This design was run with modified .lib files in place of the original ASAP7 PDK's. Gate delays, capacitances and power were changed (see the excerpt below), so these are not the results of the original ASAP7. The PDK's .lef, .gds and wire RC files are unchanged.

$ cat src/rtl/osc_pkg.sv
// Shared types for the coupled oscillator neuron array.
package osc_pkg;

    typedef enum logic [0:0] {
        INTEG = 1'b0,
        REFR  = 1'b1
    } state_t;

    // Index width for an n-entry array; never collapses to zero bits.
    function automatic int ch_w(input int n);
        return (n > 1) ? $clog2(n) : 1;
    endfunction

endpackage

$ cat src/rtl/osc_neuron_cell.sv
// One oscillator neuron: phase counter, refractory countdown and registered spike.
module osc_neuron_cell
    import osc_pkg::*;
#(
    parameter int CNT_W       = 8,
    parameter int REFRAC      = 2,
    parameter int COUPLE_STEP = 1
) (
    input  logic             clk,
    input  logic             reset,
    input  logic             enable,
    input  logic             inhibit,
    input  logic             coupled,
    input  logic [CNT_W-1:0] thresh,
    output logic             fire,
    output logic             spike
);

    localparam int RC_W = (REFRAC > 1) ? $clog2(REFRAC + 1) : 1;
    localparam logic [CNT_W:0] ONE  = (CNT_W + 1)'(1);
    localparam logic [CNT_W:0] STEP = (CNT_W + 1)'(COUPLE_STEP);

    state_t            state;
    logic [CNT_W-1:0]  count;
    logic [RC_W-1:0]   rcnt;
    logic [CNT_W:0]    nxt;

    // One extra bit on nxt keeps the threshold compare exact at any CNT_W.
    always_comb begin
        nxt  = {1'b0, count} + ONE + (coupled ? STEP : '0);
        fire = enable && !inhibit && (thresh != '0) && (state == INTEG)
               && (nxt >= {1'b0, thresh});
    end

    always_ff @(posedge clk) begin
        if (!reset) begin
            count <= '0;
            state <= INTEG;
            rcnt  <= '0;
            spike <= 1'b0;
        end else if (inhibit) begin
            count <= '0;
            state <= INTEG;
            rcnt  <= '0;
            spike <= 1'b0;
        end else if (!enable) begin
            spike <= 1'b0;
        end else if (state == REFR) begin
            count <= '0;
            spike <= 1'b0;
            if (rcnt <= RC_W'(1)) begin
                state <= INTEG;
                rcnt  <= '0;
            end else begin
                rcnt <= rcnt - RC_W'(1);
            end
        end else if (thresh == '0) begin
            count <= '0;
            spike <= 1'b0;
        end else if (fire) begin
            count <= '0;
            spike <= 1'b1;
            if (REFRAC != 0) begin
                state <= REFR;
                rcnt  <= RC_W'(REFRAC);
            end
        end else begin
            count <= nxt[CNT_W-1:0];
            spike <= 1'b0;
        end
    end

endmodule

$ cat src/rtl/osc_neuron_array.sv
// Array of coupled oscillator neurons with per-channel thresholds and a sync flag.
module osc_neuron_array
    import osc_pkg::*;
#(
    parameter int N_CH        = 4,
    parameter int CNT_W       = 8,
    parameter int THRESH_RST  = 5,
    parameter int REFRAC      = 2,
    parameter int COUPLE_STEP = 1
) (
    input  logic                      clk,
    input  logic                      reset,
    input  logic                      enable,
    input  logic [N_CH-1:0]           inhibit,
    input  logic                      cfg_we,
    input  logic [ch_w(N_CH)-1:0]     cfg_ch,
    input  logic [CNT_W-1:0]          cfg_thresh,
    output logic [N_CH-1:0]           spike,
    output logic                      sync
);

    logic [N_CH-1:0][CNT_W-1:0] thresh;
    logic [N_CH-1:0]            fire;
    logic [N_CH-1:0]            coupled;
    logic [N_CH-1:0]            mask;

    // Cells sample the old threshold, so a same-edge write never affects that edge's decision.
    always_ff @(posedge clk) begin
        if (!reset) begin
            for (int i = 0; i < N_CH; i++) thresh[i] <= CNT_W'(THRESH_RST);
        end else if (cfg_we && (int'(cfg_ch) < N_CH)) begin
            thresh[cfg_ch] <= cfg_thresh;
        end
    end

    for (genvar i = 0; i < N_CH; i++) begin : g_ch
        assign coupled[i] = |(spike & ~(N_CH'(1) << i));
        assign mask[i]    = (thresh[i] != '0) && !inhibit[i];

        osc_neuron_cell #(
            .CNT_W      (CNT_W),
            .REFRAC     (REFRAC),
            .COUPLE_STEP(COUPLE_STEP)
        ) u_cell (
            .clk    (clk),
            .reset  (reset),
            .enable (enable),
            .inhibit(inhibit[i]),
            .coupled(coupled[i]),
            .thresh (thresh[i]),
            .fire   (fire[i]),
            .spike  (spike[i])
        );
    end

    // Registered alongside the spikes so the flag lines up with the pulses it describes.
    always_ff @(posedge clk) begin
        if (!reset) sync <= 1'b0;
        else        sync <= enable && (mask != '0) && (fire == mask);
    end

endmodule

$ cat config.mk
export PLATFORM = asap7
export DESIGN_NAME = osc_neuron_array
export DESIGN_NICKNAME = d
export VERILOG_FILES = /design/src/rtl/osc_pkg.sv /design/src/rtl/osc_neuron_cell.sv /design/src/rtl/osc_neuron_array.sv
export SDC_FILE = /design/constraint.sdc
export NUM_CORES = 1
export LEC_CHECK = 0
export ABC_AREA = 1
export BUFFER_PORTS_ARGS = -buffer_cell BUFx2_ASAP7_75t_R
export CORE_UTILIZATION = 50
export CORNER = TC
export CTS_BUF_LIST = BUFx16f_ASAP7_75t_R
export CTS_CLUSTER_DIAMETER = 25
export DETAILED_ROUTE_END_ITERATION = 10
export PLACE_DENSITY = 0.78
export SYNTH_ARGS = -nofsm -noshare
export SYNTH_HDL_FRONTEND = slang
export SYNTH_SLANG_ARGS = --single-unit
export TC_NLDM_LIB_FILES = /design/modified/asap7sc7p5t_AO_RVT_TT_nldm_211120.lib /design/modified/asap7sc7p5t_INVBUF_RVT_TT_nldm_220122.lib /design/modified/asap7sc7p5t_OA_RVT_TT_nldm_211120.lib /design/modified/asap7sc7p5t_SIMPLE_RVT_TT_nldm_211120.lib /design/modified/asap7sc7p5t_SEQ_RVT_TT_nldm_220123.lib
$ cat constraint.sdc
# times in ps, capacitances in fF
create_clock -name clk -period 330 [get_ports clk]
set_input_delay 16.5 -clock clk [delete_from_list [all_inputs] [get_ports clk]]
set_output_delay 16.5 -clock clk [all_outputs]
set_load 2 [all_outputs]
$ cat asap7_excerpts/config.mk
# From asap7/config.mk (excerpt)
# A value set with ?= is a default, which the design's own settings replace.
export DONT_USE_CELLS          = *x1p*_ASAP7* *xp*_ASAP7*
export DONT_USE_CELLS          += SDF* ICG*
export MIN_ROUTING_LAYER       ?= M2
export MIN_CLK_ROUTING_LAYER   ?= M4
export MAX_ROUTING_LAYER       ?= M7
$ cat asap7_excerpts/tech.lef
# From asap7/lef/asap7_tech_1x_201209.lef (excerpt)
LAYER M1
  TYPE ROUTING ;
  DIRECTION VERTICAL ;
  PITCH 0.036 ;
  WIDTH 0.018 ;
END M1
LAYER M2
  TYPE ROUTING ;
  DIRECTION HORIZONTAL ;
  WIDTH 0.018 ;
  PITCH 0.045 0.036 ;
END M2
LAYER M3
  TYPE ROUTING ;
  DIRECTION VERTICAL ;
  PITCH 0.036 ;
  WIDTH 0.018 ;
END M3
LAYER M4
  TYPE ROUTING ;
  DIRECTION HORIZONTAL ;
  PITCH 0.048 ;
  WIDTH 0.024 ;
END M4
LAYER M5
  TYPE ROUTING ;
  DIRECTION VERTICAL ;
  PITCH 0.048 ;
  WIDTH 0.024 ;
END M5
LAYER M6
  TYPE ROUTING ;
  DIRECTION HORIZONTAL ;
  PITCH 0.064 ;
  WIDTH 0.032 ;
END M6
LAYER M7
  TYPE ROUTING ;
  DIRECTION VERTICAL ;
  PITCH 0.064 ;
  WIDTH 0.032 ;
  TYPE ROUTING ;
  DIRECTION VERTICAL ;
END M7
# From asap7/lef/asap7sc7p5t_28_R_1x_220121a.lef (excerpt)
SITE asap7sc7p5t
  CLASS CORE ;
  SIZE 0.054 BY 0.270 ;
END asap7sc7p5t
$ cat asap7_excerpts/setRC.tcl
# From asap7/setRC.tcl (excerpt)
# kohm/um and fF/um, for estimates until the routed wires are extracted.
set_layer_rc -layer M2 -resistance 4.62311E-02 -capacitance 1.84542E-01
set_layer_rc -layer M3 -resistance 3.63251E-02 -capacitance 1.53955E-01
set_layer_rc -layer M4 -resistance 2.03083E-02 -capacitance 1.89434E-01
set_layer_rc -layer M5 -resistance 1.93005E-02 -capacitance 1.71593E-01
set_layer_rc -layer M6 -resistance 1.18619E-02 -capacitance 1.76146E-01
set_layer_rc -layer M7 -resistance 1.25311E-02 -capacitance 1.47030E-01
set_wire_rc -signal -resistance 3.23151E-02 -capacitance 1.73323E-01
set_wire_rc -clock -resistance 5.13971E-02 -capacitance 1.44549E-01
$ cat asap7_excerpts/modified/cells.lib
/* modified .lib: these are not the original PDK's values */
/* Excerpt of the modified library that the flow read. It holds, for a selection of cell families,
   the type with the most instances after synthesis (run 1). It also covers part of the worst setup
   path after synthesis (run 1). Delay tables are given for some arcs of that path, cut to the rows
   and columns near its slews and loads. Where several tables fit an arc's edges, the slowest sets
   its delay; tables that set no delay on this path are left out. Further tables are examples, with
   their first few index points only. All files have the units and conditions of the first. Other
   cells, attributes and tables are omitted. */
/* /design/modified/asap7sc7p5t_AO_RVT_TT_nldm_211120.lib (modified) */
library (asap7sc7p5t_AO_RVT_TT_nldm_211120) {
  delay_model : table_lookup;
  capacitive_load_unit (1,ff);
  leakage_power_unit : "1pW";
  time_unit : "1ps";
  voltage_unit : "1V";
  input_threshold_pct_fall : 50;
  input_threshold_pct_rise : 50;
  nom_voltage : 0.7;
  output_threshold_pct_fall : 50;
  output_threshold_pct_rise : 50;
  slew_lower_threshold_pct_fall : 10;
  slew_lower_threshold_pct_rise : 10;
  slew_upper_threshold_pct_fall : 90;
  slew_upper_threshold_pct_rise : 90;
  lu_table_template (delay_template_7x7_x1) {
    variable_1 : input_net_transition;
    variable_2 : total_output_net_capacitance;
  }
  power_lut_template (power_template_7x7_x1) {
    variable_1 : input_transition_time;
    variable_2 : total_output_net_capacitance;
  }
  cell (AOI21x1_ASAP7_75t_R) {
    area : 0.11664;
    leakage_power () {
      value : 62.2099;
    }
    pin (Y) {
      direction : output;
      function : "(!A1 * !B) + (!A2 * !B)";
      timing () {
        related_pin : "A1";
        timing_sense : negative_unate;
        timing_type : combinational;
        cell_fall (delay_template_7x7_x1) {
          index_1 ("10, 20");
          index_2 ("1.44, 2.88");
          values ( \
            "12.4969, 16.9675", \
            "15.9176, 20.566" \
          );
        }
      }
      timing () {
        related_pin : "A2";
        timing_sense : negative_unate;
        timing_type : combinational;
        cell_rise (delay_template_7x7_x1) {
          index_1 ("5, 10, 20, 40");
          index_2 ("0.36, 0.72, 1.44, 2.88, 5.76");
          values ( \
            "9.43341, 10.9711, 13.9983, 19.992, 31.9352", \
            "10.9194, 12.4384, 15.5029, 21.5035, 33.4686", \
            "13.3419, 15.1044, 18.3716, 24.4144, 36.3743", \
            "16.7715, 18.9137, 22.851, 29.7875, 42.0733" \
          );
        }
      }
      internal_power () {
        related_pin : "B";
        when : "(!A1 * !A2)";
        rise_power (power_template_7x7_x1) {
          index_1 ("5, 10, 20");
          index_2 ("0.36, 0.72, 1.44");
          values ( \
            "0.17756, 0.180323, 0.183694", \
            "0.173538, 0.176975, 0.180083", \
            "0.173355, 0.173312, 0.174391" \
          );
        }
      }
    }
    pin (A1) {
      direction : input;
      capacitance : 0.85664;
    }
    pin (A2) {
      direction : input;
      capacitance : 0.741733;
    }
    pin (B) {
      direction : input;
      capacitance : 0.873465;
    }
  }
}
/* /design/modified/asap7sc7p5t_INVBUF_RVT_TT_nldm_220122.lib (modified) */
library (asap7sc7p5t_INVBUF_RVT_TT_nldm_211120) {
  lu_table_template (delay_template_7x7_x1) {
    variable_1 : input_net_transition;
    variable_2 : total_output_net_capacitance;
  }
  cell (BUFx2_ASAP7_75t_R) {
    area : 0.0729;
    leakage_power () {
      value : 51.8419;
    }
    pin (Y) {
      direction : output;
      function : "A";
      timing () {
        related_pin : "A";
        timing_sense : positive_unate;
        timing_type : combinational;
        cell_rise (delay_template_7x7_x1) {
          index_1 ("5, 10, 20");
          index_2 ("1.44, 2.88");
          values ( \
            "11.9974, 14.3463", \
            "13.2567, 15.5563", \
            "15.5454, 17.8605" \
          );
        }
      }
    }
    pin (A) {
      direction : input;
      capacitance : 0.427423;
    }
  }
  cell (INVx1_ASAP7_75t_R) {
    area : 0.04374;
    leakage_power () {
      value : 38.3691;
    }
    pin (Y) {
      direction : output;
      function : "!A";
      timing () {
        related_pin : "A";
        timing_sense : negative_unate;
        timing_type : combinational;
        cell_rise (delay_template_7x7_x1) {
          index_1 ("20, 40, 80");
          index_2 ("1.44, 2.88");
          values ( \
            "17.7116, 24.5509", \
            "24.0104, 32.7539", \
            "32.623, 44.9392" \
          );
        }
      }
    }
    pin (A) {
      direction : input;
      capacitance : 0.626127;
    }
  }
}
/* /design/modified/asap7sc7p5t_OA_RVT_TT_nldm_211120.lib (modified) */
library (asap7sc7p5t_OA_RVT_TT_nldm_211120) {
  lu_table_template (delay_template_7x7_x1) {
    variable_1 : input_net_transition;
    variable_2 : total_output_net_capacitance;
  }
  cell (OA21x2_ASAP7_75t_R) {
    area : 0.10206;
    leakage_power () {
      value : 122.697;
    }
    pin (Y) {
      direction : output;
      function : "(A1 * B) + (A2 * B)";
      timing () {
        related_pin : "A1";
        timing_sense : positive_unate;
        timing_type : combinational;
        cell_rise (delay_template_7x7_x1) {
          index_1 ("5, 10");
          index_2 ("1.44, 2.88");
          values ( \
            "28.3971, 33.3621", \
            "30.4447, 35.4063" \
          );
        }
      }
    }
    pin (A1) {
      direction : input;
      capacitance : 0.432654;
    }
    pin (A2) {
      direction : input;
      capacitance : 0.456215;
    }
    pin (B) {
      direction : input;
      capacitance : 0.44667;
    }
  }
}
/* /design/modified/asap7sc7p5t_SIMPLE_RVT_TT_nldm_211120.lib (modified) */
library (asap7sc7p5t_SIMPLE_RVT_TT_nldm_211120) {
  lu_table_template (delay_template_7x7_x1) {
    variable_1 : input_net_transition;
    variable_2 : total_output_net_capacitance;
  }
  power_lut_template (power_template_7x7_x1) {
    variable_1 : input_transition_time;
    variable_2 : total_output_net_capacitance;
  }
  cell (AND2x2_ASAP7_75t_R) {
    area : 0.08748;
    leakage_power () {
      value : 55.4208;
    }
    pin (Y) {
      direction : output;
      function : "(A * B)";
      timing () {
        related_pin : "A";
        timing_sense : positive_unate;
        timing_type : combinational;
        cell_rise (delay_template_7x7_x1) {
          index_1 ("5, 10");
          index_2 ("1.44, 2.88");
          values ( \
            "20.4065, 24.1694", \
            "21.6785, 25.4301" \
          );
        }
      }
    }
    pin (A) {
      direction : input;
      capacitance : 0.463993;
    }
    pin (B) {
      direction : input;
      capacitance : 0.505269;
    }
  }
  cell (FAx1_ASAP7_75t_R) {
    area : 0.20412;
    pin (CON) {
      direction : output;
      function : "(!A * !B) + (!A * !CI) + (!B * !CI)";
    }
    pin (SN) {
      direction : output;
      function : "(A * B * !CI) + (A * !B * CI) + (!A * B * CI) + (!A * !B * !CI)";
      timing () {
        related_pin : "A";
        timing_sense : positive_unate;
        timing_type : combinational;
        when : "(!B * CI)";
        cell_rise (delay_template_7x7_x1) {
          index_1 ("10, 20, 40");
          index_2 ("0.72, 1.44, 2.88");
          values ( \
            "26.2161, 35.4804, 53.8622", \
            "27.8718, 37.2372, 55.6958", \
            "30.7799, 40.3502, 58.8896" \
          );
        }
      }
    }
    pin (A) {
      direction : input;
      capacitance : 1.6808;
    }
    pin (B) {
      direction : input;
      capacitance : 1.83697;
    }
    pin (CI) {
      direction : input;
      capacitance : 1.3749;
    }
  }
  cell (MAJx2_ASAP7_75t_R) {
    area : 0.13122;
    leakage_power () {
      value : 86.522;
    }
    pin (Y) {
      direction : output;
      function : "(A * B) + (A * C) + (B * C)";
    }
    pin (A) {
      direction : input;
      capacitance : 0.549809;
    }
    pin (B) {
      direction : input;
      capacitance : 1.03749;
    }
    pin (C) {
      direction : input;
      capacitance : 0.882289;
    }
  }
  cell (NAND2x1_ASAP7_75t_R) {
    area : 0.08748;
    leakage_power () {
      value : 32.8448;
    }
    pin (Y) {
      direction : output;
      function : "(!A) + (!B)";
      internal_power () {
        related_pin : "B";
        rise_power (power_template_7x7_x1) {
          index_1 ("5, 10, 20");
          index_2 ("0.72, 1.44");
          values ( \
            "0.126032, 0.131045", \
            "0.121074, 0.125002", \
            "0.116169, 0.119157" \
          );
        }
      }
    }
    pin (A) {
      direction : input;
      capacitance : 0.722834;
    }
    pin (B) {
      direction : input;
      capacitance : 0.722942;
    }
  }
  cell (NAND2x2_ASAP7_75t_R) {
    area : 0.1458;
    pin (Y) {
      direction : output;
      function : "(!A) + (!B)";
      timing () {
        related_pin : "A";
        timing_sense : negative_unate;
        timing_type : combinational;
        cell_rise (delay_template_7x7_x1) {
          index_1 ("20, 40");
          index_2 ("2.88, 5.76");
          values ( \
            "17.5686, 23.0637", \
            "23.7664, 30.1609" \
          );
        }
      }
    }
    pin (A) {
      direction : input;
      capacitance : 1.4031;
    }
    pin (B) {
      direction : input;
      capacitance : 1.48885;
    }
  }
  cell (NOR2x1_ASAP7_75t_R) {
    area : 0.08748;
    leakage_power () {
      value : 62.3677;
    }
    pin (Y) {
      direction : output;
      function : "(!A * !B)";
    }
    pin (A) {
      direction : input;
      capacitance : 0.881197;
    }
    pin (B) {
      direction : input;
      capacitance : 0.895118;
    }
  }
  cell (NOR2x2_ASAP7_75t_R) {
    area : 0.1458;
    pin (Y) {
      direction : output;
      function : "(!A * !B)";
      timing () {
        related_pin : "B";
        timing_sense : negative_unate;
        timing_type : combinational;
        cell_rise (delay_template_7x7_x1) {
          index_1 ("20, 40, 80");
          index_2 ("2.88, 5.76, 11.52");
          values ( \
            "15.3696, 20.9162, 31.8311", \
            "19.6759, 26.831, 38.052", \
            "25.4701, 35.202, 49.9599" \
          );
        }
      }
    }
    pin (A) {
      direction : input;
      capacitance : 1.6991;
    }
    pin (B) {
      direction : input;
      capacitance : 1.80473;
    }
  }
  cell (OR4x1_ASAP7_75t_R) {
    area : 0.10206;
    leakage_power () {
      value : 45.3017;
    }
    pin (Y) {
      direction : output;
      function : "(A) + (B) + (C) + (D)";
      timing () {
        related_pin : "A";
        timing_sense : positive_unate;
        timing_type : combinational;
        cell_rise (delay_template_7x7_x1) {
          index_1 ("5, 10");
          index_2 ("0.72, 1.44, 2.88");
          values ( \
            "13.7664, 16.8934, 22.8329", \
            "15.4952, 18.6075, 24.5524" \
          );
        }
      }
    }
    pin (A) {
      direction : input;
      capacitance : 0.494825;
    }
    pin (B) {
      direction : input;
      capacitance : 0.45804;
    }
    pin (C) {
      direction : input;
      capacitance : 0.454655;
    }
    pin (D) {
      direction : input;
      capacitance : 0.470803;
    }
  }
  cell (XOR2x2_ASAP7_75t_R) {
    area : 0.16038;
    leakage_power () {
      value : 129.219;
    }
    pin (Y) {
      direction : output;
      function : "(A * !B) + (!A * B)";
      timing () {
        related_pin : "A";
        timing_sense : positive_unate;
        timing_type : combinational;
        when : "!B";
        cell_rise (delay_template_7x7_x1) {
          index_1 ("5, 10, 20");
          index_2 ("1.44, 2.88, 5.76");
          values ( \
            "18.3659, 21.4806, 26.8188", \
            "19.3276, 22.4403, 27.7784", \
            "21.111, 24.2091, 29.5286" \
          );
        }
      }
    }
    pin (A) {
      direction : input;
      capacitance : 0.948462;
    }
    pin (B) {
      direction : input;
      capacitance : 1.00119;
    }
  }
}
/* /design/modified/asap7sc7p5t_SEQ_RVT_TT_nldm_220123.lib (modified) */
library (asap7sc7p5t_SEQ_RVT_TT_nldm_220123) {
  lu_table_template (delay_template_7x7) {
    variable_1 : input_net_transition;
    variable_2 : total_output_net_capacitance;
  }
  power_lut_template (passive_power_template_7x1) {
    variable_1 : input_transition_time;
  }
  cell (DFFHQNx1_ASAP7_75t_R) {
    area : 0.2916;
    leakage_power () {
      value : 80.4079;
    }
    pin (QN) {
      direction : output;
      function : "IQN";
      timing () {
        related_pin : "CLK";
        timing_sense : non_unate;
        timing_type : rising_edge;
        cell_fall (delay_template_7x7) {
          index_1 ("5, 10, 20");
          index_2 ("2.88, 5.76");
          values ( \
            "58.9449, 71.3712", \
            "60.6831, 73.1098", \
            "63.9543, 76.3841" \
          );
        }
      }
    }
    pin (CLK) {
      direction : input;
      capacitance : 0.384536;
      internal_power () {
        when : "(!D * !QN)";
        fall_power (passive_power_template_7x1) {
          index_1 ("5, 10");
          values ( \
            "0.533668, 0.530477" \
          );
        }
      }
    }
    pin (D) {
      direction : input;
      capacitance : 0.452646;
    }
    ff (IQN,IQNN) {
      clocked_on : "CLK";
      next_state : "!D";
    }
  }
}
(results with the modified .lib)
# == Yosys cells after proc, flatten, opt, wreduce, memory -nomap -nowiden ==
# Index checks and enable logic that the tools add are counted.
# op_classes
addsub,12
order_cmp,10
eq_ne,5
muxes,51
bitwise_logic,6
n_reduce_logical,56
# ops
op,count
$mux 8,13
$add 8x1->9 const B,4
$add 9x9->9,4
$ge 9x8->1,4
$bwmux 32,1
$logic_not 8->1,4
$mux 2,16
$reduce_bool 8->1,4
$logic_and 1x1->1,23
$mux 1,20
$demux 8 s2,1
$reduce_or 4->1,4
$reduce_and 3->1,4
$reduce_or 3->1,4
$le 2x1->1 const B,4
$ne 2x1->1 const B,4
$reduce_bool 2->1,4
$reduce_or 2->1,4
$sub 2x1->2 const B,4
$not 1->1,6
$eq 4x4->1,1
$logic_not 1->1,4
$reduce_bool 4->1,1
$lt 2x3->1 const B,1
$ge 2x1->1 const B,1
# totals
reg_bits,81
out_inout_bits,5

# == Depth between registers and ports, before layout ==
# Gate-level depths: netlist (run 1).
# depth
ltp_word,8
depth_mapped,18
mapped_depth_nobuf,18

# == Hierarchy ==
# From an unflattened synthesis (run 1), not the netlist that was laid out.
# unflattened
hier_cells,724
hier_area_um2,86.299
# modules_own_cells
mod,instances,cells_per_inst,area_per_inst_um2,seq_area_each_um2
osc_neuron_cell (g_ch[0].u_cell ...),3,131,15.338,3.499
osc_neuron_array,1,194,23.620,9.623
osc_neuron_cell (g_ch[3].u_cell),1,137,16.665,3.499

# == Worst setup path after synthesis (run 1) ==
# OpenSTA, ideal clock, no wires.
# synth_path
path_type,register to register
startpoint,register g_ch[0].u_cell.spike
endpoint,register g_ch[1].u_cell.count[0]
setup_time_ps,21.1
arrival_ps,354.2
required_time_ps,308.9
setup_slack_ps,-45.3
stages_incl_launch_ff,17
path_buffers,0
synth_period_minus_slack_ps,375.3
path_cell_list,DFFHQNx1 NAND2x2 NOR2x2 AOI21x1 NAND2x2 INVx1 FAx1 INVx1 NAND2x1 AOI21x1 INVx2 NOR2x2 NAND2x1 AOI21x1 NOR2x2 NAND3x1 AOI21x1
# synth_between
elab_chain_len,8
# synth_lines
item,line_no,source
start: declaration,osc_neuron_cell.sv:16,output logic spike
start signal: assignment,osc_neuron_cell.sv:40,spike <= 1'b0;
start signal: assignment,osc_neuron_cell.sv:45,spike <= 1'b0;
start signal: assignment,osc_neuron_cell.sv:47,spike <= 1'b0;
$reduce_or 3->1 (*),osc_neuron_array.sv:37,assign coupled[i] = |(spike & ~(N_CH'(1) << i));
$mux 1 (*),osc_neuron_cell.sv:30,"nxt = {1'b0, count} + ONE + (coupled ? STEP : '0);"
$add 9x9->9 (*),osc_neuron_cell.sv:30,
$ge 9x8->1,osc_neuron_cell.sv:32,"&& (nxt >= {1'b0, thresh});"
$logic_and 1x1->1,osc_neuron_cell.sv:32,
$mux 8 (*),osc_neuron_cell.sv:60,end else if (fire) begin
$mux 8 (*),osc_neuron_cell.sv:57,end else if (thresh == '0) begin
$mux 8 (*),osc_neuron_cell.sv:48,end else if (state == REFR) begin
end signal: assignment,osc_neuron_cell.sv:68,count <= nxt[CNT_W-1:0];
end: declaration,osc_neuron_cell.sv:24,logic [CNT_W-1:0] count;
# Mark *: on every way between the ends. The rest lies on a longest branch, timed or not.
# A chain may end at the register's enable or synchronous reset.

# == Final worst setup path (run 1) ==
# layout_path
startpoint,register g_ch[2].u_cell.spike
endpoint,register g_ch[1].u_cell.count[2]
# layout_between
elab_chain_len,8
# layout_lines
item,line_no
start: declaration,osc_neuron_cell.sv:16
start signal: assignment,osc_neuron_cell.sv:40
start signal: assignment,osc_neuron_cell.sv:45
start signal: assignment,osc_neuron_cell.sv:47
$reduce_or 3->1 (*),osc_neuron_array.sv:37
$mux 1 (*),osc_neuron_cell.sv:30
$add 9x9->9 (*),osc_neuron_cell.sv:30
$ge 9x8->1,osc_neuron_cell.sv:32
$logic_and 1x1->1,osc_neuron_cell.sv:32
$mux 8 (*),osc_neuron_cell.sv:60
$mux 8 (*),osc_neuron_cell.sv:57
$mux 8 (*),osc_neuron_cell.sv:48
# Marks and branches as above.

# == Cells and area after synthesis (run 1), for the excerpt's cell types ==
# synth_cell_usage
cell,count,area_um2
NAND2x1,112,9.798
INVx1,95,4.155
DFFHQNx1,81,23.620
AOI21x1,67,7.815
NOR2x1,61,5.336
OA21x2,40,4.082
XOR2x2,31,4.972
BUFx2,24,1.750
AND2x2,15,1.312
NAND2x2,14,2.041
OR4x1,9,0.919
NOR2x2,8,1.166
MAJx2,6,0.787
FAx1,2,0.408
types not in the excerpt (26),134,16.986
total,699,85.147

# == Slew, load and delay along the worst setup path after synthesis (run 1) ==
# OpenSTA, ideal clock, no wires.
# synth_path_start
path_type,register to register
launch_clk_at_ps,0.0
# synth_arcs
cell,pins,edge_in_out,in_slew_ps,load_fF,arc_delay_ps,t_out_ps
DFFHQNx1,CLK to QN,rise to fall,0.0,3.13,58.3,58.3
NAND2x2,A to Y,fall to rise,36.6,3.61,24.3,82.6
NOR2x2,B to Y,rise to fall,26.7,3.92,17.8,100.4
AOI21x1,A2 to Y,fall to rise,19.3,5.47,35.0,135.4
NAND2x2,B to Y,rise to fall,58.3,3.25,18.8,154.2
INVx1,A to Y,fall to rise,22.6,2.24,22.5,176.7
FAx1,A to SN,rise to rise,28.7,0.63,27.9,204.6
INVx1,A to Y,rise to fall,25.4,0.70,12.6,217.2
NAND2x1,A to Y,fall to rise,13.1,0.87,13.1,230.2
AOI21x1,B to Y,rise to fall,14.5,1.93,13.8,244.1
INVx2,A to Y,fall to rise,22.3,1.80,14.5,258.6
NOR2x2,B to Y,rise to fall,16.0,1.55,10.5,269.1
NAND2x1,A to Y,fall to rise,13.1,1.57,15.8,284.9
AOI21x1,A1 to Y,rise to fall,19.9,2.54,19.4,304.3
NOR2x2,B to Y,fall to rise,24.5,7.33,25.2,329.6
NAND3x1,A to Y,rise to fall,37.1,0.74,12.0,341.6
AOI21x1,A2 to Y,fall to rise,15.2,0.45,12.6,354.2
# synth_capture
arrival_ps,354.2
required_time_ps,308.9
setup_slack_ps,-45.3

(results with the modified .lib)
==> results of run 1 <==
## kinds of logic (layout without fill, tap and decap cells)
logic type                 count (synthesis)  count (layout)
AOI/OAI and AO/OA                        145             145
and+or+nand+nor                          298             298
buffers and inverters                    133             196
DFF                                       81              81
adders and majority gates                  8               8
xor gates and xnor gates                  34              34
## stage by stage
step	hold slack [ps]	setup TNS (ps)	std cells	utilization, %
after floorplan	33.1	-599	699	-
after global placement	49.7	-9.28	830	54.0
after detailed placement	51.7	-142	830	54.0
after CTS	16.9	-144	851	57.0
after global routing	18.1	-611	858	57.6
final	19.0	-166	858	57.6
## per-layer routing
| metal | up-vias | part of all wire (%) | GRT usage, % |
|---|---|---|---|
| M3 | 232 | 54 | 18.5 |
| M4 | 31 | 5.9 | 1.36 |
| M6 | 0 | 0 | 0 |
| M2 | 3168 | 38 | 18.9 |
| M1 | 2330 | - | - |
| M7 | - | 0 | 0 |
| M5 | 0 | 2.3 | 2.52 |
## worst max path at each step
| stage | start | to | slack [ps] |
|---|---|---|---|
| floorplan | g_ch[2].u_cell.spike$_SDFF_PP0_ | g_ch[1].u_cell.count[0]$_SDFFE_PP0P_ | -36 |
| global placement | g_ch[2].u_cell.spike$_SDFF_PP0_ | sync$_SDFF_PN0_ | -3 |
| detailed placement | g_ch[2].u_cell.spike$_SDFF_PP0_ | g_ch[3].u_cell.rcnt[0]$_SDFFE_PP0P_ | -11 |
| CTS | g_ch[2].u_cell.spike$_SDFF_PP0_ | g_ch[3].u_cell.rcnt[1]$_SDFFE_PP0P_ | -9 |
| global route | g_ch[1].u_cell.count[2]$_SDFFE_PP0P_ | g_ch[1].u_cell.rcnt[0]$_SDFFE_PP0P_ | -29 |
| finish | g_ch[2].u_cell.spike$_SDFF_PP0_ | g_ch[1].u_cell.count[2]$_SDFFE_PP0P_ | -10 |
## Yosys cell counts
| library cell | count |
|---|---|
| OAI21x1_ASAP7_75t_R | 7 |
| BUFx4_ASAP7_75t_R | 1 |
| NAND2x2_ASAP7_75t_R | 14 |
| BUFx3_ASAP7_75t_R | 2 |
| NAND3x2_ASAP7_75t_R | 1 |
| NAND3x1_ASAP7_75t_R | 48 |
| AND2x2_ASAP7_75t_R | 15 |
| AOI221x1_ASAP7_75t_R | 2 |
| AOI21x1_ASAP7_75t_R | 67 |
| MAJx2_ASAP7_75t_R | 6 |
| NAND2x1_ASAP7_75t_R | 112 |
| AND5x1_ASAP7_75t_R | 1 |
| OR4x1_ASAP7_75t_R | 9 |
| INVx4_ASAP7_75t_R | 2 |
| NOR2x1_ASAP7_75t_R | 61 |
| OR5x1_ASAP7_75t_R | 3 |
| BUFx6f_ASAP7_75t_R | 2 |
| INVx3_ASAP7_75t_R | 2 |
| AO22x1_ASAP7_75t_R | 1 |
| OA21x2_ASAP7_75t_R | 40 |
| INVx1_ASAP7_75t_R | 95 |
| BUFx8_ASAP7_75t_R | 1 |
| INVx2_ASAP7_75t_R | 3 |
| XOR2x1_ASAP7_75t_R | 3 |
| OA211x2_ASAP7_75t_R | 3 |
| AND4x1_ASAP7_75t_R | 2 |
| OR2x2_ASAP7_75t_R | 9 |
| AOI22x1_ASAP7_75t_R | 2 |
| AO21x1_ASAP7_75t_R | 22 |
| FAx1_ASAP7_75t_R | 2 |
| OR2x4_ASAP7_75t_R | 1 |
| NOR3x1_ASAP7_75t_R | 3 |
| NOR2x2_ASAP7_75t_R | 8 |
| OR3x1_ASAP7_75t_R | 3 |
| BUFx2_ASAP7_75t_R | 24 |
| DFFHQNx1_ASAP7_75t_R | 81 |
| BUFx4f_ASAP7_75t_R | 1 |
| XOR2x2_ASAP7_75t_R | 31 |
| AOI211x1_ASAP7_75t_R | 1 |
| AND3x1_ASAP7_75t_R | 8 |
## timing repair
action | CTS | global route
pin swaps | 14 | 18
resized for setup | 5 | 5
setup endpoints to repair | 27 | 36
setup buffers | 5 | 7
## layout make-up
| class | count | area, um2 |
|---|---|---|
| repair buffers | 78 | 6.91 |
| well taps | 96 | 2.80 |
| multi-input cells | 485 | 55.1 |
| flip-flops and latches | 81 | 23.6 |
| fillers | 790 | 71.5 |
| inverters | 102 | 4.69 |
| clock buffers | 12 | 3.85 |
| clock inverters | 4 | 0.190 |
## sequential cells by signal, summed over array words and instances (netlist names)
register           count
g_ch.u_cell.state      4
thresh                32
g_ch.u_cell.rcnt       8
g_ch.u_cell.count     32
sync                   1
g_ch.u_cell.spike      4
## worst max-delay path, delay by kind of cell, from the launching register on
family / cells / cell delay [ps]
simple gates: 7 / 96
buf+inv: 4 / 59
flops: 1 / 54
compound gates: 5 / 88
fa+ha+maj: 1 / 29
## power by group through the flow
stage	combinational (mW)	sequential, mW	clock [mW]
2_1_floorplan	0.0654	0.295	0
3_3_place_gp	0.0771	0.295	0
3_5_place_dp	0.0788	0.295	0
4_1_cts	0.0800	0.291	0.269
5_1_grt	0.0861	0.291	0.279
6_report	0.0812	0.291	0.267
==> run metrics, run 1 <==
cell depth of the worst flop-to-flop path=17; sequential share of power=about 46%; width of the chip=15.0 um; Max Cap Viol=0; list of cells traversed by the critical path=NAND2x2, NOR2x2, AOI21x1, NAND2x2, INVx2, FAx1, INVx1, NAND2x1, AOI21x1, INVx2, NOR2x2, AOI21x1, AOI21x1, NOR2x2, BUFx6f, NAND3x1, AOI21x1; xor/xnor share of the synthesized area=about 6.5%; synth top area cells=DFFHQNx1_ASAP7_75t_R (28%), NAND2x1_ASAP7_75t_R (12%), AOI21x1_ASAP7_75t_R (9.2%), NAND3x1_ASAP7_75t_R (9.0%), NOR2x1_ASAP7_75t_R (6.3%); Rows=48; worst flop-to-flop path startpoint=g_ch[2].u_cell.spike$_SDFF_PP0_; internal power contribution=0.473 mW; leading cell type in the layout, fill and taps excluded=NAND2x1_ASAP7_75t_R; CTS Buffer Depth=2; Floorplan Core Area=about 170 um2; share of post-route cells with drive strength above 1=between 30% and 40%; Peak supply drop=approximately 2.9 mV; initial standard-cell utilization of the core=about half; number of CTS-inserted buffers=9; number of design-rule violations left by the first detailed-router iteration=around 120; transition time at the pin with the least slew margin=about 120 ps; fraction of the yosys area taken by sequential cells=approximately 28%; worst setup skew after layout=between 2 and 2.5 ps; arrival time of data at the critical path endpoint=approximately 360 ps; number of nets in the synthesized netlist=about 720; vias post-DR=roughly 5,800; wire length on M3=between 800 and 900 um; number of hold violations in the final report=0; largest fanout on the critical path=8; 1st-pass router iterations=6; total M4 wirelength after detailed routing=just over 90 um; synthesis-to-layout area growth=14.2%; largest family of logic cells by synthesized area=simple AND/OR/NAND/NOR gates; Worst Path Required=351 ps; I/O pin cnt=23; worst slack at placement=-11.4 ps; routed wire length per instance=between 1.5 and 2 um; post-synthesis cell type with the largest combined area=DFFHQNx1_ASAP7_75t_R; most frequent cells in the layout=NAND2x1_ASAP7_75t_R (108), INVx1_ASAP7_75t_R (95), DFFHQNx1_ASAP7_75t_R (81); vias in the first global route=between 5,000 and 6,000; unrepaired setup endpoints after global routing=true; Yosys cell types=40; total power of the final layout=around 0.64 mW; kind of path behind the tightest hold check=in2reg; switching power total=roughly 0.17 mW; die height=~15 um; insertion delay to the later sink of the worst-skew pair=roughly 31 ps; count of final setup violators=22; share of total power consumed by net switching=~26%; clock-pin slew of the registers on the worst-case setup and hold paths=8 ps; crit share post-route=103%; min cycle time layout=between 300 and 400 ps; root buffer cell=BUFx16f_ASAP7_75t_R; deepest level of the CTS H-tree=3; cell count after synthesis=around 700; hold path endpoint=thresh[17]$_SDFFE_PN0P_; remaining design rule violation count=0; cell repeated most along the worst path=AOI21x1_ASAP7_75t_R; path type of the worst setup path=reg2reg; crit path setup slack, layout=-9.85 ps; cell area after synthesis=around 85 um2; relative max-transition margin=61.9%; part of the power in combinational logic=12.7%; fraction of the mapped netlist area in adder cells=between 1 and 1.5%; placed cell areas=about 91 um2; Hold Path Cell Cnt=2; wire length of the first global-routing pass=2530 um; number of vias per cell=approximately 6.7; synthesis warning total=1; diode insertion count for antenna repair=0; share of the synthesized area in the top cell type=between 20 and 30%; Power Dens Cells=approximately 6600 nW/um2; M2 wire length=about 580 um; Worst setup EP type=flop; largest net degree at the start of global routing=a little over 50; start point of the worst hold path=cfg_thresh[1]; number of storage elements in the synthesis netlist=slightly above 80; quantity of I/O buffers inserted on ports=22; r2r endpoint=g_ch[1].u_cell.count[2]$_SDFFE_PP0P_; clock group share of total power=a little over two fifths; Final Cell Area=around 100 um2; critical path launch point type=flop; GRT Overall Usage=about 8.6%; area of the die=226 um2; Hold Buf Count CTS=0; leakage=about 44 nW; synthesized-area fraction occupied by ao, oa, aoi and oai cells=a little under a fifth; Detail Route Antenna Nets=0; number of sinks driven by the clock tree=between 80 and 90; reg2reg setup slack=-10 ps; remaining global-route overflow=0; longest individual stage delay on the worst path=roughly 54 ps; standard cell with the maximum stage delay on the critical path=DFFHQNx1_ASAP7_75t_R; Total Routed Length=~1500 um; Slew Limit Fails=0; share of synthesized cell area in and, or, nand and nor gates=between 30% and 40%; Final #Nets=about 780; dpl hpwl=1160 um; Final Wtd Congestion=roughly 0.53; synthesized area divided by synthesized cell count=0.122 um2; status=complete, but fails checks; TritonCTS clock tree=built; violations in the final reports=setup timing; Fmax achieved=2940 MHz
(Power assumes the default switching activity.)
==> run 2: changes to the inputs <==
Settings changed: SYNTH_HIERARCHICAL set to 1, SYNTH_MINIMUM_KEEP_SIZE set to 0.
(results with the modified .lib)
==> run 2 against run 1 <==
Critical path depth increased by 1; the run still ends with setup timing unresolved; fmax decreased by 4.1%; first-iteration DRC count increased by 3.4%; synthesized cell count increased by 3.6%; register-to-register slack got worse by 15 ps; sequential cell count unchanged; synthesized area increased by 1.4%; critical endpoint is now sync$_SDFF_PN0_; non-clock buffer count increased by 32; cell count increased by 8.2%.
==> run metrics, run 2 <==
list of cells traversed by the critical path=INVx2, OR3x1, INVx3, NAND2x2, NAND2x2, BUFx6f, NOR2x2, XOR2x2, XOR2x1, NOR2x1, AOI21x1, NAND2x1, NAND2x1, INVx2, XOR2x1, NOR2x1, NAND2x2, NOR2x2; GRT Overall Usage=9.10% (+0.53 points); share of the synthesized area in the top cell type=27.4% (-0.37 points); unrepaired setup endpoints after global routing=true; transition time at the pin with the least slew margin=114 ps (-7.64 ps); vias post-DR=6,097 (+5.8%); number of CTS-inserted buffers=9 (unchanged); relative max-transition margin=64.3% (+2.4 points); number of stages on the worst setup path=18 (+1); dpl hpwl=1260 um (+9.3%); Final Cell Area=103 um2 (+6.3%); Hold Path Cell Cnt=3 (+1); top cell family by delay on the critical path=simple AND/OR/NAND/NOR gates; synthesis warning total=36 (+35); arrival time of data at the critical path endpoint=372 ps (+11 ps); M2 wire length=640 um (+10%); most used standard cells in the synthesized netlist=NAND2x1_ASAP7_75t_R (118), INVx1_ASAP7_75t_R (112), AOI21x1_ASAP7_75t_R (88), DFFHQNx1_ASAP7_75t_R (81), AO21x1_ASAP7_75t_R (39); TritonCTS clock tree=built; longest individual stage delay on the worst path=53 ps (about the same); number of hold violations in the final report=0 (unchanged); fraction of the yosys area taken by sequential cells=27.4% (-0.37 points); cell repeated most along the worst path=NAND2x2_ASAP7_75t_R; Total Routed Length=1630 um (+6.0%); remaining global-route overflow=0 (unchanged); cell depth of the worst flop-to-flop path=18 (+1); insertion delay to the later sink of the worst-skew pair=32 ps (about the same); count of buffering cells on the critical path with inverters included=4 (unchanged); quantity of I/O buffers inserted on ports=22 (unchanged); standard cell with the maximum stage delay on the critical path=DFFHQNx1_ASAP7_75t_R; violations in the final reports=setup timing; total M4 wirelength after detailed routing=115 um (+26%); Worst Path Required=347 ps (-3 ps); clock-pin slew of the registers on the worst-case setup and hold paths=8 ps (about the same); CTS Buffer Depth=2 (unchanged); post-synthesis cell type with the largest combined area=DFFHQNx1_ASAP7_75t_R; Yosys cell types=36 (-10%); number of design-rule violations left by the first detailed-router iteration=120 (+3.4%); Final Wtd Congestion=0.556 (+4.0%); share of post-route cells with drive strength above 1=31.3% (-0.11 points); critical path launch point type=flop; initial standard-cell utilization of the core=51.0% (+0.47 points); number of sinks driven by the clock tree=81 (unchanged); most numerous cell in the Yosys netlist=NAND2x1_ASAP7_75t_R; Power Dens Cells=6230 nW/um2 (-5.3%); remaining design rule violation count=0 (unchanged); Worst setup EP type=flop; die height=15.1 um (+0.58%); cell count after synthesis=724 (+3.6%); Max Cap Viol=0 (unchanged); vias in the first global route=5,935 (+6.8%); largest net degree at the start of global routing=25 (-51%); crit share post-route=107% (+4.4 points); Final #Nets=846 (+8.9%); most frequent cells in the layout=NAND2x1_ASAP7_75t_R (112), INVx1_ASAP7_75t_R (109), AOI21x1_ASAP7_75t_R (88); worst slack at placement=-29.3 ps (-17.9 ps); kind of path behind the tightest hold check=in2reg; width of the chip=15.1 um (+0.58%); share of synthesized registers carrying an async set or reset=0% (unchanged); wire length of the first global-routing pass=2700 um (+6.8%); Floorplan Core Area=169 um2 (+0.42%); diode insertion count for antenna repair=0 (unchanged); Slew Limit Fails=0 (unchanged); number of storage elements in the synthesis netlist=81 (unchanged); worst setup skew after layout=2.94 ps (+0.477 ps); Rows=48 (unchanged); number of nets in the synthesized netlist=743 (+3.3%); Detail Route Antenna Nets=0 (unchanged); cell area after synthesis=86.3 um2 (+1.4%); leakage=47.2 nW (+6.2%); synthesis-to-layout area growth=19.7%; routed wire length per instance=1.76 um (-2.0%); root buffer cell=BUFx16f_ASAP7_75t_R; number of vias per cell=6.57 (-2.2%); synth top area cells=DFFHQNx1_ASAP7_75t_R (27%), NAND2x1_ASAP7_75t_R (12%), AOI21x1_ASAP7_75t_R (12%), NAND3x1_ASAP7_75t_R (7.1%), INVx1_ASAP7_75t_R (5.7%); Fmax achieved=2820 MHz (-4.1%); area of the die=229 um2 (+1.2%); crit path setup slack, layout=-24.5 ps (-14.7 ps); placed cell areas=96.4 um2 (+5.8%); min cycle time layout=355 ps (+14.7 ps); synthesized area divided by synthesized cell count=0.119 um2 (-2.1%); I/O pin cnt=23 (unchanged); leading cell type in the layout, fill and taps excluded=NAND2x1_ASAP7_75t_R; status=complete, but fails checks; Top Registers=g_ch.u_cell/count x32, thresh x32, g_ch.u_cell/rcnt x8; largest fanout on the critical path=4 (-4); wire length on M3=853 um (+2.6%); path type of the worst setup path=reg2reg; leading register cell type out of synthesis=DFFHQNx1_ASAP7_75t_R; 1st-pass router iterations=4 (-2); deepest level of the CTS H-tree=3 (unchanged); Peak supply drop=2.60 mV (-9.7%); count of final setup violators=47 (+110%)
run 2: cell types whose count changed after synthesis, sizes merged, moves of 9 or more:
cell	delta
INV	+27
AO21	+19
AOI21	+21
OAI21	+9
BUF	-13
OA21	-35
NOR2	-28
XOR2	-11
OR3	+25
OR2	+26
AND2	-15
run 2: stage by stage:
stage               hold WS, ps  power (mW)  cells  TNS [ps]  utilization [%]
finish                     9.31       0.643    928      -718             61.0
global route               9.56       0.661    928     -1430             61.0
CTS                        6.59       0.644    920      -686             60.4
detailed placement         43.4       0.382    891      -811             56.9
global placement           41.7       0.380    891      -600             56.9
floorplan                  19.1       0.363    724      -251                -
run 2: area by class of cell:
type                       instances  area, um2
multi-input combinational        496       56.1
sequential                        81       23.6
clock buffer                      11       3.53
timing repair buffer             110       10.7
clock inverter                     5      0.350
tap                               96       2.80
fill                             796       66.1
inverter                         129       6.14
run 2: path summary, 6_finish.rpt:
path / to / from / slack (ps)
max: sync$_SDFF_PN0_ / g_ch[1].u_cell/spike$_SDFF_PP0_ / -25
min: g_ch[1].u_cell/rcnt[1]$_SDFFE_PP0P_ / inhibit[1] / 9
max reg2reg: sync$_SDFF_PN0_ / g_ch[1].u_cell/spike$_SDFF_PP0_ / -25
min reg2reg: thresh[11]$_SDFFE_PN0P_ / thresh[11]$_SDFFE_PN0P_ / 56
run 2: repair_timing:
item | 4_1_cts | 5_1_grt
hold buffers | 0 | 0
gates cloned | 0 | 0
gates resized for setup | 13 | 6
pin swaps | 29 | 15
setup buffers | 15 | 8
setup endpoints to repair | 47 | 49
run 2: cells by family (layout without fill, tap and decap cells):
group,count (synthesis),count (layout),share of synthesized area [%]
flip-flops,81,81,27.4
AND/OR/NAND/NOR,302,302,36.8
AO/OA/AOI/OAI,160,160,20.7
XOR/XNOR,28,28,5.27
adder cells (fa/ha/maj),6,6,0.997
buffers and inverters,147,255,8.87
run 2: worst register-to-register path, stage by stage (launching register included):
cell and delay, ps:
DFFHQNx1_ASAP7_75t_R 53, INVx2_ASAP7_75t_R 13, OR3x1_ASAP7_75t_R 40, INVx3_ASAP7_75t_R 15, NAND2x2_ASAP7_75t_R 10, NAND2x2_ASAP7_75t_R 17
BUFx6f_ASAP7_75t_R 16, NOR2x2_ASAP7_75t_R 8, XOR2x2_ASAP7_75t_R 30, XOR2x1_ASAP7_75t_R 18, NOR2x1_ASAP7_75t_R 11, AOI21x1_ASAP7_75t_R 15
NAND2x1_ASAP7_75t_R 12, NAND2x1_ASAP7_75t_R 18, INVx2_ASAP7_75t_R 12, XOR2x1_ASAP7_75t_R 21, NOR2x1_ASAP7_75t_R 14, NAND2x2_ASAP7_75t_R 11
NOR2x2_ASAP7_75t_R 9
run 2: metal layers:
metal  global-route usage [%]  vias to the layer above  part of all wire (%)
M1                          -                     2511                     -
M2                       20.4                     3316                    39
M3                       19.5                      249                    52
M4                       2.11                       21                   7.0
M5                       1.91                        0                   1.4
M6                          0                        0                     0
M7                          0                        -                     0
run 2: power breakdown:
part | total (mW) | switching, mW | internal [mW]
sequential | 0.293 | 0.00829 | 0.285
clock | 0.262 | 0.114 | 0.148
combinational | 0.0881 | 0.0572 | 0.0309
